This run uses the IHP SG13G2 PDK with a modified .lib file. The gates' delay, capacitance and power values were changed, so the results differ from those of the original IHP SG13G2. The other PDK files (.lef, .gds, wire RC) are unchanged.

[config.mk]
export PLATFORM = ihp-sg13g2
export DESIGN_NAME = sample_msg_merger
export DESIGN_NICKNAME = d
export VERILOG_FILES = /design/src/rtl/sample_msg_merger_pkg.sv /design/src/rtl/sample_msg_merger_sync_fifo.sv /design/src/rtl/sample_msg_merger.sv
export SDC_FILE = /design/constraint.sdc
export NUM_CORES = 2
export LEC_CHECK = 0
export BUFFER_PORTS_ARGS = -buffer_cell sg13g2_buf_2
export CAP_MARGIN = 10
export CORE_AREA = 20 20 871 619
export CTS_BUF_LIST = sg13g2_buf_8
export CTS_CLUSTER_SIZE = 6
export DETAILED_ROUTE_END_ITERATION = 8
export DIE_AREA = 0 0 891 639
export GPL_TIMING_DRIVEN = 0
export LIB_FILES = /design/modified/sg13g2_stdcell_typ_1p20V_25C.lib
export SLEW_MARGIN = 5
export SYNTH_ARGS = -nofsm -noshare
export SYNTH_HDL_FRONTEND = slang
export SYNTH_HIERARCHICAL = 1
export SYNTH_SLANG_ARGS = --single-unit
[constraint.sdc]
create_clock -name clk -period 3.4 [get_ports clk]
set_input_delay 0.68 -clock clk [delete_from_list [all_inputs] [get_ports clk]]
set_output_delay 0.68 -clock clk [all_outputs]
set_load 0.01 [all_outputs]
[src/rtl/sample_msg_merger_pkg.sv]
// rtl/sample_msg_merger_pkg.sv - framing constants and state types shared by the merger and the far-end splitter
package sample_msg_merger_pkg;

  localparam int MSG_LENGTH_WIDTH = 8;

  typedef enum logic [1:0] {EXPECT_HDR, EXPECT_BODY, DROP_BODY} chk_state_t;
  typedef enum logic {IDLE, MSG} sched_state_t;

  function automatic int flag_bit(input int width);
    return width - 1;
  endfunction

  // Header length field sits directly below the flag bit.
  function automatic int len_msb(input int width);
    return width - 2;
  endfunction

endpackage

[src/rtl/sample_msg_merger_sync_fifo.sv]
// rtl/sample_msg_merger_sync_fifo.sv - first-word-fall-through synchronous fifo with occupancy count
module sample_msg_merger_sync_fifo #(
  parameter int WIDTH     = 32,
  parameter int DEPTH_LOG = 4
) (
  input  logic                 clk,
  input  logic                 rst_n,
  input  logic                 wr_en,
  input  logic [WIDTH-1:0]     wr_data,
  input  logic                 rd_en,
  output logic [WIDTH-1:0]     rd_data,
  output logic                 empty,
  output logic                 full,
  output logic [DEPTH_LOG:0]   count
);

  localparam int DEPTH = 1 << DEPTH_LOG;

  logic [WIDTH-1:0]     mem [DEPTH];
  logic [DEPTH_LOG-1:0] wr_ptr;
  logic [DEPTH_LOG-1:0] rd_ptr;
  logic                 do_wr;
  logic                 do_rd;

  assign empty   = (count == '0);
  assign full    = (count == (DEPTH_LOG+1)'(DEPTH));
  assign do_wr   = wr_en && !full;
  assign do_rd   = rd_en && !empty;
  assign rd_data = mem[rd_ptr];

  always_ff @(posedge clk) begin
    if (do_wr) mem[wr_ptr] <= wr_data;
  end

  always_ff @(posedge clk or negedge rst_n) begin
    if (!rst_n) begin
      wr_ptr <= '0;
      rd_ptr <= '0;
      count  <= '0;
    end else begin
      if (do_wr) wr_ptr <= wr_ptr + DEPTH_LOG'(1);
      if (do_rd) rd_ptr <= rd_ptr + DEPTH_LOG'(1);
      case ({do_wr, do_rd})
        2'b10:   count <= count + (DEPTH_LOG+1)'(1);
        2'b01:   count <= count - (DEPTH_LOG+1)'(1);
        default: ;
      endcase
    end
  end

endmodule

[src/rtl/sample_msg_merger.sv]
// rtl/sample_msg_merger.sv - merges a sample stream and atomic message packets onto one link with alternating fairness
module sample_msg_merger
  import sample_msg_merger_pkg::*;
#(
  parameter int WIDTH          = 32,
  parameter int SAMPLE_BUF_LOG = 4,
  parameter int MSG_BUF_LOG    = 6
) (
  input  logic             clk,
  input  logic             rst_n,
  input  logic [WIDTH-1:0] in_samples,
  input  logic             in_samples_nd,
  input  logic [WIDTH-1:0] in_msg,
  input  logic             in_msg_nd,
  output logic [WIDTH-1:0] out_data,
  output logic             out_nd,
  output logic             sample_overflow,
  output logic             msg_overflow,
  output logic             error
);

  localparam int FLAG      = flag_bit(WIDTH);
  localparam int LMSB      = len_msb(WIDTH);
  localparam int MSG_DEPTH = 1 << MSG_BUF_LOG;

  typedef logic [MSG_LENGTH_WIDTH-1:0] len_t;

  logic                    s_wr, s_rd, s_empty, s_full;
  logic [WIDTH-1:0]        s_head;
  logic [SAMPLE_BUF_LOG:0] s_count;
  logic                    m_wr, m_rd, m_empty, m_full;
  logic [WIDTH-1:0]        m_head;
  logic [MSG_BUF_LOG:0]    m_count;
  logic                    unused_fifo_status;

  assign unused_fifo_status = ^{s_count, m_full};

  sample_msg_merger_sync_fifo #(.WIDTH(WIDTH), .DEPTH_LOG(SAMPLE_BUF_LOG)) u_sample_fifo (
    .clk(clk), .rst_n(rst_n), .wr_en(s_wr), .wr_data(in_samples), .rd_en(s_rd),
    .rd_data(s_head), .empty(s_empty), .full(s_full), .count(s_count)
  );

  sample_msg_merger_sync_fifo #(.WIDTH(WIDTH), .DEPTH_LOG(MSG_BUF_LOG)) u_msg_fifo (
    .clk(clk), .rst_n(rst_n), .wr_en(m_wr), .wr_data(in_msg), .rd_en(m_rd),
    .rd_data(m_head), .empty(m_empty), .full(m_full), .count(m_count)
  );

  logic s_bad, s_drop;
  assign s_bad  = in_samples_nd &&  in_samples[FLAG];
  assign s_drop = in_samples_nd && !in_samples[FLAG] && s_full;
  assign s_wr   = in_samples_nd && !in_samples[FLAG] && !s_full;

  chk_state_t chk_state;
  len_t       chk_rem;
  len_t       in_len;
  logic       m_is_hdr, m_fits, m_bad, m_ovf;

  assign m_is_hdr = in_msg[FLAG];
  assign in_len   = in_msg[LMSB -: MSG_LENGTH_WIDTH];
  // Space for the whole packet is reserved up front, so body words never meet a full buffer.
  assign m_fits   = (32'(in_len) + 32'd1) <= (32'(MSG_DEPTH) - 32'(m_count));

  always_comb begin
    m_wr  = 1'b0;
    m_bad = 1'b0;
    m_ovf = 1'b0;
    if (in_msg_nd) begin
      case (chk_state)
        EXPECT_HDR: begin
          if (!m_is_hdr)   m_bad = 1'b1;
          else if (m_fits) m_wr  = 1'b1;
          else             m_ovf = 1'b1;
        end
        EXPECT_BODY: begin
          if (m_is_hdr) m_bad = 1'b1;
          else          m_wr  = 1'b1;
        end
        default: m_bad = m_is_hdr;
      endcase
    end
  end

  always_ff @(posedge clk or negedge rst_n) begin
    if (!rst_n) begin
      chk_state <= EXPECT_HDR;
      chk_rem   <= '0;
    end else if (in_msg_nd) begin
      if (chk_state == EXPECT_HDR) begin
        if (m_is_hdr && in_len != '0) begin
          chk_state <= m_fits ? EXPECT_BODY : DROP_BODY;
          chk_rem   <= in_len;
        end
      end else if (!m_is_hdr) begin
        chk_rem <= chk_rem - len_t'(1);
        if (chk_rem == len_t'(1)) chk_state <= EXPECT_HDR;
      end
    end
  end

  sched_state_t sched_state;
  len_t         sched_rem;
  len_t         head_len;
  logic         last_was_msg;
  logic         take_msg, take_sample;

  assign head_len = m_head[LMSB -: MSG_LENGTH_WIDTH];
  assign m_rd     = take_msg;
  assign s_rd     = take_sample;

  always_comb begin
    take_msg    = 1'b0;
    take_sample = 1'b0;
    if (sched_state == MSG)
      take_msg = !m_empty;
    else if (!m_empty && m_head[FLAG] && (!last_was_msg || s_empty))
      take_msg = 1'b1;
    else
      take_sample = !s_empty;
  end

  always_ff @(posedge clk or negedge rst_n) begin
    if (!rst_n) begin
      sched_state     <= IDLE;
      sched_rem       <= '0;
      last_was_msg    <= 1'b0;
      out_data        <= '0;
      out_nd          <= 1'b0;
      sample_overflow <= 1'b0;
      msg_overflow    <= 1'b0;
      error           <= 1'b0;
    end else begin
      out_nd <= take_msg || take_sample;
      if (take_msg)         out_data <= m_head;
      else if (take_sample) out_data <= s_head;

      case (sched_state)
        IDLE: begin
          if (take_msg) begin
            if (head_len != '0) begin
              sched_state <= MSG;
              sched_rem   <= head_len;
            end else begin
              last_was_msg <= 1'b1;
            end
          end else if (take_sample) begin
            last_was_msg <= 1'b0;
          end
        end
        default: begin
          if (take_msg) begin
            sched_rem <= sched_rem - len_t'(1);
            if (sched_rem == len_t'(1)) begin
              sched_state  <= IDLE;
              last_was_msg <= 1'b1;
            end
          end
        end
      endcase

      sample_overflow <= sample_overflow | s_drop;
      msg_overflow    <= msg_overflow | m_ovf;
      error           <= error | s_bad | s_drop | m_bad | m_ovf;
    end
  end

endmodule
[ihp-sg13g2_excerpts/config.mk]
# Excerpt of ihp-sg13g2/config.mk
# The design's config.mk overrides what is set with ?=.
export DONT_USE_CELLS += \
sg13g2_lgcp_1 \
sg13g2_sighold \
sg13g2_slgcp_1 \
sg13g2_dfrbp_2
export IO_PLACER_V ?= Metal2
export IO_PLACER_H ?= Metal3
export MIN_ROUTING_LAYER    ?= Metal2
export MAX_ROUTING_LAYER    ?= Metal5
[ihp-sg13g2_excerpts/tech.lef]
# Excerpt of ihp-sg13g2/lef/sg13g2_tech.lef
LAYER Metal2
  TYPE ROUTING ;
  DIRECTION VERTICAL ;
  PITCH 0.48 ;
  WIDTH 0.20 ;
END Metal2
LAYER Metal3
  TYPE ROUTING ;
  DIRECTION HORIZONTAL ;
  PITCH 0.42 ;
  WIDTH 0.20 ;
END Metal3
LAYER Metal4
  TYPE ROUTING ;
  DIRECTION VERTICAL ;
  PITCH 0.48 ;
  WIDTH 0.20 ;
END Metal4
LAYER Metal5
  TYPE ROUTING ;
  DIRECTION HORIZONTAL ;
  PITCH 0.42 ;
  WIDTH 0.20 ;
END Metal5
# Excerpt of ihp-sg13g2/lef/sg13g2_stdcell.lef
SITE CoreSite
  CLASS CORE ;
  SIZE 0.48 BY 3.78 ;
END CoreSite
[ihp-sg13g2_excerpts/setRC.tcl]
# Excerpt of ihp-sg13g2/setRC.tcl
# kohm/um and pF/um, for estimates until the routed wires are extracted.
set_layer_rc -layer Metal2 -resistance 2.53519E-03 -capacitance 1.69121E-04
set_layer_rc -layer Metal3 -resistance 1.54329E-03 -capacitance 1.82832E-04
set_layer_rc -layer Metal4 -resistance 6.31424E-04 -capacitance 1.66454E-04
set_layer_rc -layer Metal5 -resistance 6.84051E-04 -capacitance 8.57431E-05
set_wire_rc -signal -resistance 2.07259E-03 -capacitance 1.73072E-04
set_wire_rc -clock -resistance 2.48603E-03 -capacitance 1.44812E-04
[ihp-sg13g2_excerpts/modified/cells.lib]
/* modified .lib (not the original values) */
/* Excerpt of the modified library that the flow read. Cells: for some kinds of gate, the type with
   the most total area after synthesis. Some cells of the worst setup path after layout are
   included. Some of that path's arcs have their delay table, with only the index points near the
   path's slews and loads. Where several tables fit an arc's edges, the slowest sets its delay;
   tables that set no delay on this path are left out. Further tables are examples, with their first
   few index points only. Everything else is left out. */
/* /design/modified/sg13g2_stdcell_typ_1p20V_25C.lib (modified) */
library (sg13g2_stdcell_typ_1p20V_25C) {
  delay_model : table_lookup;
  capacitive_load_unit (1,pf);
  leakage_power_unit : "1pW";
  time_unit : "1ns";
  voltage_unit : "1V";
  nom_voltage : 1.2;
  power_lut_template (POWER_7x7ds1) {
    variable_1 : input_transition_time;
    variable_2 : total_output_net_capacitance;
  }
  lu_table_template (TIMING_DELAY_7x7ds1) {
    variable_1 : input_net_transition;
    variable_2 : total_output_net_capacitance;
  }
  power_lut_template (passive_POWER_7x1ds1) {
    variable_1 : input_transition_time;
  }
  cell (sg13g2_a21oi_1) {
    area : 9.072;
    cell_leakage_power : 83.5682;
    pin (Y) {
      direction : "output";
      function : "!((A1*A2)+B1)";
    }
    pin (A1) {
      direction : "input";
      capacitance : 0.00265225;
      rise_capacitance : 0.00262761;
      fall_capacitance : 0.00267689;
    }
    pin (A2) {
      direction : "input";
      capacitance : 0.00268355;
      rise_capacitance : 0.00272432;
      fall_capacitance : 0.00264278;
    }
    pin (B1) {
      direction : "input";
      capacitance : 0.0025329;
      rise_capacitance : 0.00259494;
      fall_capacitance : 0.00247086;
    }
  }
  cell (sg13g2_a221oi_1) {
    area : 14.5152;
    pin (Y) {
      direction : "output";
      function : "!((A1*A2)+(B1*B2)+C1)";
      timing () {
        related_pin : "B1";
        timing_sense : negative_unate;
        timing_type : combinational;
        when : "(A1 * !A2 * B2 * !C1)";
        cell_rise (TIMING_DELAY_7x7ds1) {
          index_1 ("0.0186, 0.0966, 0.174");
          index_2 ("0.039, 0.0648, 0.108");
          values ( \
            "0.472828, 0.72043, 1.13464", \
            "0.505871, 0.754147, 1.1687", \
            "0.534553, 0.783212, 1.19835" \
          );
        }
      }
    }
    pin (A1) {
      direction : "input";
      capacitance : 0.00261056;
      rise_capacitance : 0.0025883;
      fall_capacitance : 0.00263283;
    }
    pin (A2) {
      direction : "input";
      capacitance : 0.00264217;
      rise_capacitance : 0.00268467;
      fall_capacitance : 0.00259969;
    }
    pin (B1) {
      direction : "input";
      capacitance : 0.00257359;
      rise_capacitance : 0.00256626;
      fall_capacitance : 0.00258091;
    }
    pin (B2) {
      direction : "input";
      capacitance : 0.00265812;
      rise_capacitance : 0.00271502;
      fall_capacitance : 0.00260123;
    }
    pin (C1) {
      direction : "input";
      capacitance : 0.00251319;
      rise_capacitance : 0.00258137;
      fall_capacitance : 0.00244502;
    }
  }
  cell (sg13g2_and2_1) {
    area : 9.072;
    cell_leakage_power : 94.9509;
    pin (X) {
      direction : "output";
      function : "(A*B)";
      timing () {
        related_pin : "A";
        timing_sense : positive_unate;
        timing_type : combinational;
        cell_rise (TIMING_DELAY_7x7ds1) {
          index_1 ("0.0186, 0.0966, 0.174");
          index_2 ("0.001, 0.0234, 0.039");
          values ( \
            "0.078231, 0.159397, 0.210966", \
            "0.116215, 0.198529, 0.250009", \
            "0.141141, 0.22443, 0.276177" \
          );
        }
      }
    }
    pin (A) {
      direction : "input";
      capacitance : 0.00241543;
      rise_capacitance : 0.00241715;
      fall_capacitance : 0.0024137;
    }
    pin (B) {
      direction : "input";
      capacitance : 0.00240931;
      rise_capacitance : 0.00246002;
      fall_capacitance : 0.0023586;
    }
  }
  cell (sg13g2_buf_2) {
    area : 9.072;
    pin (X) {
      direction : "output";
      function : "A";
      timing () {
        related_pin : "A";
        timing_sense : positive_unate;
        timing_type : combinational;
        cell_rise (TIMING_DELAY_7x7ds1) {
          index_1 ("0.0186, 0.0966");
          index_2 ("0.001, 0.0468, 0.078, 0.1296, 0.216");
          values ( \
            "0.0420512, 0.0946515, 0.127475, 0.181439, 0.271736", \
            "0.0701313, 0.123542, 0.15633, 0.210256, 0.300379" \
          );
        }
      }
    }
    pin (A) {
      direction : "input";
      capacitance : 0.0031693;
      rise_capacitance : 0.00322223;
      fall_capacitance : 0.00311638;
    }
  }
  cell (sg13g2_buf_8) {
    area : 23.5872;
    cell_leakage_power : 595.713;
    pin (X) {
      direction : "output";
      function : "A";
      internal_power () {
        related_pin : "A";
        rise_power (POWER_7x7ds1) {
          index_1 ("0.0186, 0.0966, 0.174");
          index_2 ("0.001, 0.1872");
          values ( \
            "0.0446563, 0.0497635", \
            "0.0437766, 0.0473106", \
            "0.0443263, 0.046571" \
          );
        }
      }
    }
    pin (A) {
      direction : "input";
      capacitance : 0.0103646;
      rise_capacitance : 0.0105377;
      fall_capacitance : 0.0101915;
    }
  }
  cell (sg13g2_dfrbpq_1) {
    area : 48.9888;
    cell_leakage_power : 510.516;
    pin (Q) {
      direction : "output";
      function : "IQ";
    }
    pin (CLK) {
      direction : "input";
      capacitance : 0.00243732;
      rise_capacitance : 0.00261303;
      fall_capacitance : 0.00223232;
      internal_power () {
        rise_power (passive_POWER_7x1ds1) {
          index_1 ("0.0186, 0.0966");
          values ( \
            "0.0117096, 0.0113001" \
          );
        }
      }
    }
    pin (D) {
      direction : "input";
      capacitance : 0.00124927;
      rise_capacitance : 0.00124039;
      fall_capacitance : 0.00125815;
    }
    pin (RESET_B) {
      direction : "input";
      capacitance : 0.00447626;
      rise_capacitance : 0.004485;
      fall_capacitance : 0.00446897;
    }
    ff (IQ,IQN) {
      clear : "RESET_B'";
      clocked_on : "CLK";
      next_state : "D";
    }
  }
  cell (sg13g2_dfrbpq_2) {
    area : 50.8032;
    pin (Q) {
      direction : "output";
      function : "IQ";
      timing () {
        related_pin : "CLK";
        timing_sense : non_unate;
        timing_type : rising_edge;
        cell_rise (TIMING_DELAY_7x7ds1) {
          index_1 ("0.0186, 0.0966");
          index_2 ("0.001, 0.0468");
          values ( \
            "0.16078, 0.229675", \
            "0.196827, 0.265714" \
          );
        }
      }
    }
    pin (CLK) {
      direction : "input";
      capacitance : 0.00244557;
      rise_capacitance : 0.00262158;
      fall_capacitance : 0.00224022;
    }
    pin (D) {
      direction : "input";
      capacitance : 0.00125249;
      rise_capacitance : 0.00124373;
      fall_capacitance : 0.00126125;
    }
    pin (RESET_B) {
      direction : "input";
      capacitance : 0.00451503;
      rise_capacitance : 0.00452415;
      fall_capacitance : 0.00450744;
    }
    ff (IQ,IQN) {
      clear : "RESET_B'";
      clocked_on : "CLK";
      next_state : "D";
    }
  }
  cell (sg13g2_inv_1) {
    area : 5.4432;
    cell_leakage_power : 52.9227;
    pin (Y) {
      direction : "output";
      function : "!(A)";
      timing () {
        related_pin : "A";
        timing_sense : negative_unate;
        timing_type : combinational;
        cell_rise (TIMING_DELAY_7x7ds1) {
          index_1 ("0.0186, 0.0966");
          index_2 ("0.001, 0.0234");
          values ( \
            "0.0252946, 0.104423", \
            "0.0489951, 0.156676" \
          );
        }
      }
    }
    pin (A) {
      direction : "input";
      capacitance : 0.0031542;
      rise_capacitance : 0.00321112;
      fall_capacitance : 0.00309728;
    }
  }
  cell (sg13g2_mux2_1) {
    area : 18.144;
    cell_leakage_power : 145.34;
    pin (X) {
      direction : "output";
      function : "(!S*A0)+(S*A1)";
      timing () {
        related_pin : "S";
        timing_sense : negative_unate;
        timing_type : combinational;
        when : "(A0 * !A1)";
        cell_fall (TIMING_DELAY_7x7ds1) {
          index_1 ("0.0186, 0.0966, 0.174");
          index_2 ("0.001, 0.0234");
          values ( \
            "0.191278, 0.282464", \
            "0.237349, 0.328436", \
            "0.266707, 0.357631" \
          );
        }
      }
      internal_power () {
        related_pin : "S";
        rise_power (POWER_7x7ds1) {
          index_1 ("0.0186, 0.0966");
          index_2 ("0.001, 0.0234, 0.039");
          values ( \
            "0.0100752, 0.0104977, 0.0105282", \
            "0.00997383, 0.0103749, 0.0104397" \
          );
        }
      }
    }
    pin (A0) {
      direction : "input";
      capacitance : 0.00294738;
      rise_capacitance : 0.00299239;
      fall_capacitance : 0.00290236;
    }
    pin (A1) {
      direction : "input";
      capacitance : 0.00305769;
      rise_capacitance : 0.00310251;
      fall_capacitance : 0.00301286;
    }
    pin (S) {
      direction : "input";
      capacitance : 0.00535333;
      rise_capacitance : 0.00540239;
      fall_capacitance : 0.00530427;
    }
  }
  cell (sg13g2_nand2_1) {
    area : 7.2576;
    cell_leakage_power : 46.31;
    pin (Y) {
      direction : "output";
      function : "!(A*B)";
    }
    pin (A) {
      direction : "input";
      capacitance : 0.00265506;
      rise_capacitance : 0.00269343;
      fall_capacitance : 0.00261668;
    }
    pin (B) {
      direction : "input";
      capacitance : 0.00273987;
      rise_capacitance : 0.00284835;
      fall_capacitance : 0.00263138;
    }
  }
  cell (sg13g2_nand2_2) {
    area : 10.8864;
    pin (Y) {
      direction : "output";
      function : "!(A*B)";
      timing () {
        related_pin : "A";
        timing_sense : negative_unate;
        timing_type : combinational;
        cell_rise (TIMING_DELAY_7x7ds1) {
          index_1 ("0.0186, 0.0966");
          index_2 ("0.001, 0.0468");
          values ( \
            "0.0190137, 0.0806246", \
            "0.0362439, 0.120297" \
          );
        }
      }
    }
    pin (A) {
      direction : "input";
      capacitance : 0.00514429;
      rise_capacitance : 0.00522948;
      fall_capacitance : 0.00505911;
    }
    pin (B) {
      direction : "input";
      capacitance : 0.00525608;
      rise_capacitance : 0.00547613;
      fall_capacitance : 0.00503603;
    }
  }
  cell (sg13g2_nor2_1) {
    area : 7.2576;
    cell_leakage_power : 44.7787;
    pin (Y) {
      direction : "output";
      function : "!(A+B)";
    }
    pin (A) {
      direction : "input";
      capacitance : 0.00319271;
      rise_capacitance : 0.00316279;
      fall_capacitance : 0.00322264;
    }
    pin (B) {
      direction : "input";
      capacitance : 0.00306501;
      rise_capacitance : 0.00314241;
      fall_capacitance : 0.00298761;
    }
  }
  cell (sg13g2_nor4_2) {
    area : 21.7728;
    pin (Y) {
      direction : "output";
      function : "!(A+B+C+D)";
      timing () {
        related_pin : "C";
        timing_sense : negative_unate;
        timing_type : combinational;
        cell_rise (TIMING_DELAY_7x7ds1) {
          index_1 ("0.0186, 0.0966");
          index_2 ("0.001, 0.0468");
          values ( \
            "0.070447, 0.28221", \
            "0.0886771, 0.302324" \
          );
        }
      }
    }
    pin (A) {
      direction : "input";
      capacitance : 0.00604682;
      rise_capacitance : 0.00597697;
      fall_capacitance : 0.00611667;
    }
    pin (B) {
      direction : "input";
      capacitance : 0.00600302;
      rise_capacitance : 0.0059848;
      fall_capacitance : 0.00602122;
    }
    pin (C) {
      direction : "input";
      capacitance : 0.00595566;
      rise_capacitance : 0.00598516;
      fall_capacitance : 0.00592617;
    }
    pin (D) {
      direction : "input";
      capacitance : 0.00581067;
      rise_capacitance : 0.00600461;
      fall_capacitance : 0.00561672;
    }
  }
  cell (sg13g2_o21ai_1) {
    area : 9.072;
    cell_leakage_power : 148.169;
    pin (Y) {
      direction : "output";
      function : "!((A1+A2)*B1)";
      timing () {
        related_pin : "A2";
        timing_sense : negative_unate;
        timing_type : combinational;
        cell_fall (TIMING_DELAY_7x7ds1) {
          index_1 ("0.0186, 0.0966, 0.174, 0.3294, 0.6408, 1.263, 2.5074");
          index_2 ("0.001, 0.0234");
          values ( \
            "0.0361766, 0.122979", \
            "0.0575604, 0.155242", \
            "0.0692496, 0.18184", \
            "0.0830777, 0.224672", \
            "0.0974326, 0.289277", \
            "0.109833, 0.379474", \
            "0.117225, 0.489834" \
          );
        }
      }
    }
    pin (A1) {
      direction : "input";
      capacitance : 0.00354013;
      rise_capacitance : 0.00363739;
      fall_capacitance : 0.00344287;
    }
    pin (A2) {
      direction : "input";
      capacitance : 0.00350763;
      rise_capacitance : 0.00370392;
      fall_capacitance : 0.00331134;
    }
    pin (B1) {
      direction : "input";
      capacitance : 0.00337011;
      rise_capacitance : 0.0034646;
      fall_capacitance : 0.00327562;
    }
  }
  cell (sg13g2_or2_1) {
    area : 9.072;
    cell_leakage_power : 70.0859;
    pin (X) {
      direction : "output";
      function : "(A+B)";
      timing () {
        related_pin : "A";
        timing_sense : positive_unate;
        timing_type : combinational;
        cell_rise (TIMING_DELAY_7x7ds1) {
          index_1 ("0.0186, 0.0966");
          index_2 ("0.001, 0.0234");
          values ( \
            "0.0648217, 0.140692", \
            "0.10756, 0.184032" \
          );
        }
      }
    }
    pin (A) {
      direction : "input";
      capacitance : 0.00306125;
      rise_capacitance : 0.00304953;
      fall_capacitance : 0.00307296;
    }
    pin (B) {
      direction : "input";
      capacitance : 0.00284843;
      rise_capacitance : 0.00291271;
      fall_capacitance : 0.00278413;
    }
  }
  cell (sg13g2_tiehi) {
    area : 7.2576;
    cell_leakage_power : 42.9689;
    pin (L_HI) {
      direction : "output";
      function : "1";
    }
  }
  cell (sg13g2_xnor2_1) {
    area : 14.5152;
    cell_leakage_power : 124.651;
    pin (Y) {
      direction : "output";
      function : "!(A^B)";
      timing () {
        related_pin : "A";
        timing_sense : non_unate;
        timing_type : combinational;
        cell_rise (TIMING_DELAY_7x7ds1) {
          index_1 ("0.0186, 0.0966");
          index_2 ("0.001, 0.0234");
          values ( \
            "0.042429, 0.145404", \
            "0.0639115, 0.170495" \
          );
        }
      }
    }
    pin (A) {
      direction : "input";
      capacitance : 0.00652128;
      rise_capacitance : 0.00655978;
      fall_capacitance : 0.00648278;
    }
    pin (B) {
      direction : "input";
      capacitance : 0.00590244;
      rise_capacitance : 0.00592715;
      fall_capacitance : 0.00587773;
    }
  }
}
# results with the modified .lib
# The excerpt's cells in the synthesized netlist
# synth_cells_by_type
cell_type	count	area_um2
dfrbpq_1	2648	129722.3
mux2_1	2652	48117.9
buf_8	218	5142.0
a21oi_1	148	1342.7
o21ai_1	134	1215.6
nor2_1	152	1103.2
buf_2	95	861.8
nand2_1	106	769.3
a221oi_1	44	638.7
and2_1	66	598.8
xnor2_1	23	333.8
inv_1	42	228.6
or2_1	14	127.0
nor4_2	3	65.3
nand2_2	4	43.5
tiehi	2	14.5
other types (26)	1654	36784.5
all cells	8005	227109.7

# Worst setup path after layout, arc by arc
# Loads are pin plus wire capacitance. Wire resistance can move a delay away from a plain table lookup.
# layout_launch
path_type	register -> register
launch_clock_arrival_ns	0.4199
# layout_path_arcs
cell_type	pins	edge_in_out	input_wire_delay_ns	input_transition_ns	fanout	load_cap_pF	cell_delay_ns	out_arrival_ns
dfrbpq_2	CLK->Q	rise->rise	0.0000	0.0211	1	0.0151	0.1831	0.6030
buf_8	A->X	rise->rise	0.0002	0.0421	6	0.0952	0.0754	0.6786
buf_1	A->X	rise->rise	0.0004	0.0452	1	0.0088	0.0628	0.7418
buf_4	A->X	rise->rise	0.0002	0.0336	3	0.1277	0.1281	0.8700
buf_8	A->X	rise->rise	0.0026	0.1047	8	0.1639	0.1145	0.9870
buf_2	A->X	rise->rise	0.0008	0.0722	3	0.0892	0.1561	1.1440
buf_4	A->X	rise->rise	0.0030	0.1408	8	0.2230	0.2165	1.3634
buf_4	A->X	rise->rise	0.0111	0.1770	3	0.1070	0.1665	1.5410
buf_4	A->X	rise->rise	0.0104	0.0920	8	0.2175	0.1788	1.7301
mux4_1	S1->X	rise->fall	0.0001	0.1703	1	0.0103	0.2692	1.9995
mux2_2	A0->X	fall->fall	0.0002	0.0838	1	0.0223	0.2568	2.2564
a221oi_1	B1->Y	fall->rise	0.0007	0.0908	1	0.0480	0.5888	2.8460
o21ai_1	A2->Y	rise->fall	0.0032	0.7151	1	0.0042	0.1277	2.9769
buf_2	A->X	fall->fall	0.0000	0.1046	2	0.0390	0.1127	3.0896
nor4_2	C->Y	fall->rise	0.0024	0.0554	1	0.0064	0.1041	3.1960
nand2_1	A->Y	rise->fall	0.0001	0.0895	1	0.0068	0.0738	3.2699
nand2_2	A->Y	fall->rise	0.0001	0.0557	2	0.0174	0.0530	3.3229
buf_8	A->X	rise->rise	0.0003	0.0463	5	0.0262	0.0593	3.3825
buf_2	A->X	rise->rise	0.0005	0.0203	4	0.0332	0.0793	3.4624
mux2_1	S->X	rise->fall	0.0005	0.0575	1	0.0054	0.2321	3.6951
inv_1	A->Y	fall->rise	0.0000	0.0579	1	0.0044	0.0516	3.7467
o21ai_1	A2->Y	rise->fall	0.0000	0.0406	1	0.0050	0.0582	3.8049
# layout_path_end
arrival_time_ns	3.8050
required_ns	3.6920
path_slack_ns	-0.1130

# results with the modified .lib
==> results_dict.tcl <==
set metrics [dict create \
    start_kind "flop" \
    required_ps 3690 \
    yosys_warnings 5 \
    fin_ws_ps -113.0 \
    avgViaCountPerCell 6.883 \
    critPathMaxFanout 8 \
    netlist_instances 8005 \
    syn_area_mm2 0.2271 \
    port_buffers 49 \
    final_hold_viol_count 0 \
    final_common_cell "mux2_1" \
    fmax_mhz 284.7 \
    ys_seq_area_share_pct 57.12 \
    drt-metal2-wl_mm 295.5 \
    clkSinkCount 2648 \
    fin_nets 12040 \
    htreeDepth 6 \
    power.leakage_uw 12.67 \
    worst_pin_slew_ps 867.7 \
    grt_pass1_wl_mm 988.2 \
    final.fill_count 25410 \
    drv_fanout 3 \
    die_area_mm2 0.5693 \
    drv_slew 0 \
    cpMostUsedCell "buf_4" \
    metal3RoutedLength_mm 409.8 \
    p_per_area_mw_per_mm2 412.3 \
    n_tap_cell 0 \
    path_clk_slew_ps 20 \
    die_h_um 639 \
    wl_per_cell_um 64.82 \
    gp_routability_congestion 0.5502 \
    grt_pass1_vias 83820 \
    ir_drop_uv 10210 \
    cts_root_buf "buf_8" \
    clockBufferDepth 4 \
    skew_ps 29.77 \
    rows 157 \
    drcViolationCount 0 \
    antenna_found_initial 17 \
    drtAntennaViolNets 0 \
    ctsHoldBuffers 0 \
    num_vias 82510 \
    die_x_um 891 \
    finalCritPeriodShare_pct 103.3 \
    status "finished with violations" \
    routed_wl_mm 777.0 \
    ys_seq_elements 2648 \
    grt_max_degree 11 \
    finalSetupViolCount 7 \
    drtIter0Drc 7307 \
    critPathSlowestCell "a221oi_1" \
    cts_buffers 515 \
    start_util_pct 44.99 \
    drive_gt1_share_pct 12.15 \
    final_cells 11990 \
    min_period_ps 3513 \
    hold_class "flop to flop" \
    clkLatencyLatePin_ps 430 \
    dp.cells 11380 \
    dp_hpwl_mm 620.9 \
    worstPathCellList "buf_8, buf_1, buf_4, buf_8, buf_2, buf_4, buf_4, buf_4, mux4_1, mux2_2, a221oi_1, o21ai_1, buf_2, nor4_2, nand2_1, nand2_2, buf_8, buf_2, mux2_1, inv_1, o21ai_1" \
    slew_headroom_pct 65.39 \
    cts_tree "built" \
    critPathKind "flop to flop" \
    core_mm2 0.5048 \
    synth_cell_types 42 \
    grt-ovfl-total 0 \
    top_layer_used "Metal5" \
    firstDrtPassIters 6 \
    setup.worst_path.end_class "flop" \
    max-cap-violations 0 \
    arrival_ps 3810 \
    final_util_pct 53.09 \
    final_cell_mix "mux2_1 (2649), dfrbpq_1 (2645), tiehi (2560)" \
    num_io_pins 104 \
    grtUsageTotal_pct 16.94 \
    avgSynthCellArea_um2 28.37 \
    synthToLayoutAreaGrowth_pct 18.01 \
    wl_metal4_mm 39.29 \
    crit_buf_inv 12 \
    violations "max-fanout violations, negative setup slack" \
    crit_family "buffers and inverters" \
    max_stage_delay_ps 590 \
]
==> state kept, by name, indices dropped and copies added, names as in the netlist <==
name,count
sched_state,1
sched_rem,8
chk_state,2
error,1
u_sample_fifo/rd_ptr,4
out_nd,1
u_msg_fifo/rd_ptr,6
last_was_msg,1
u_sample_fifo/wr_ptr,4
u_msg_fifo/wr_ptr,6
u_sample_fifo/count,5
u_msg_fifo/count,7
sample_overflow,1
u_msg_fifo/mem,2048
out_data,32
msg_overflow,1
u_sample_fifo/mem,512
chk_rem,8
==> routing by layer <==
layer   global-route usage, %  vias up
Metal1                      -    37770
Metal2                  30.26    40460
Metal3                  33.09     3631
Metal4                  1.478      651
Metal5                  2.341        -
==> final cells by class <==
type | instances | area, um2 | area share [%]
Antenna cell | 9 | 48.99 | 0.01828
Inverter | 47 | 297.6 | 0.1110
Timing Repair Buffer | 895 | 8896 | 3.319
Tie cell | 2560 | 18580 | 6.932
Buffer | 917 | 13910 | 5.191
Sequential cell | 2648 | 129700 | 48.40
Multi-Input combinational cell | 4389 | 84230 | 31.43
Clock buffer | 522 | 12310 | 4.594
==> tightest hold or removal path, cell delays in order (launching register included) <==
cell      delay [ps]
dfrbpq_1         170
nor2_1            50
nor2_1            20
==> per-stage QoR <==
step           hold slack, ps  setup TNS, ps  power, uW  cell area (um2)  worst slack [ps]
2_1_floorplan           250.4              0      70740           245700             877.9
3_3_place_gp            270.2         -56940      81870           246100             -1409
3_5_place_dp            264.6        -607660      85370           252000             -3160
4_1_cts                 271.1         -137.2     108600           266700            -35.66
5_1_grt                 296.2         -114.9     111800           268000            -26.06
6_report                268.8         -583.9     110500           268000            -113.0
==> final timing paths <==
check	start	to	slack, ps	cells after the start
min reg2reg	last_was_msg	last_was_msg	270	2
min	last_was_msg	last_was_msg	270	2
max reg2reg	u_msg_fifo/rd_ptr[1]	sched_rem[5]	-110	21
min in group asynchronous	rst_n	u_msg_fifo/wr_ptr[2]	870	3
max	u_msg_fifo/rd_ptr[1]	sched_rem[5]	-110	21
max in group asynchronous	rst_n	out_data[15]	1840	6
==> timing repair <==
item	in CTS	in global routing
pin swaps	26	18
resized for setup	342	176
setup buffers	52	30
endpoints found under the setup margin	65	670
==> power by group <==
| group | internal [uW] | switching [uW] |
|---|---|---|
| logic | 17600 | 18300 |
| clock network | 13700 | 8960 |
| registers | 50500 | 1490 |
==> synthesized netlist by cell type (all sizes together) <==
| library cell | instances | area share, % |
|---|---|---|
| dfrbpq | 2648 | 57 |
| nor2b | 45 | 0.18 |
| or4 | 4 | 0.026 |
| o21ai | 134 | 0.54 |
| nand3b | 6 | 0.034 |
| nor4 | 16 | 0.091 |
| xnor2 | 23 | 0.15 |
| nor3 | 33 | 0.15 |
| xor2 | 5 | 0.032 |
| tiehi | 2 | 0.0064 |
| a22oi | 112 | 0.54 |
| nand2 | 110 | 0.36 |
| nand3 | 22 | 0.088 |
| buf | 919 | 5.7 |
| a221oi | 44 | 0.28 |
| or2 | 14 | 0.056 |
| and3 | 15 | 0.084 |
| mux2 | 2652 | 21 |
| a21o | 13 | 0.073 |
| a21oi | 150 | 0.60 |
| and2 | 66 | 0.26 |
| nor2 | 162 | 0.53 |
| and4 | 2 | 0.014 |
| or3 | 2 | 0.011 |
| inv | 47 | 0.12 |
| nand4 | 12 | 0.058 |
| mux4 | 682 | 11 |
| nand2b | 65 | 0.27 |
==> kinds of logic after synthesis <==
logic type | after synthesis | synth area share (%)
AOI/OAI and AO/OA | 453 | 2.029
xor gates and xnor gates | 28 | 0.1790
buffers and inverters | 966 | 5.822
DFF | 2648 | 57.12
muxes | 3334 | 32.63
other | 2 | 0.006391
and+or+nand+nor | 574 | 2.215
(Power assumes the default switching activity.)
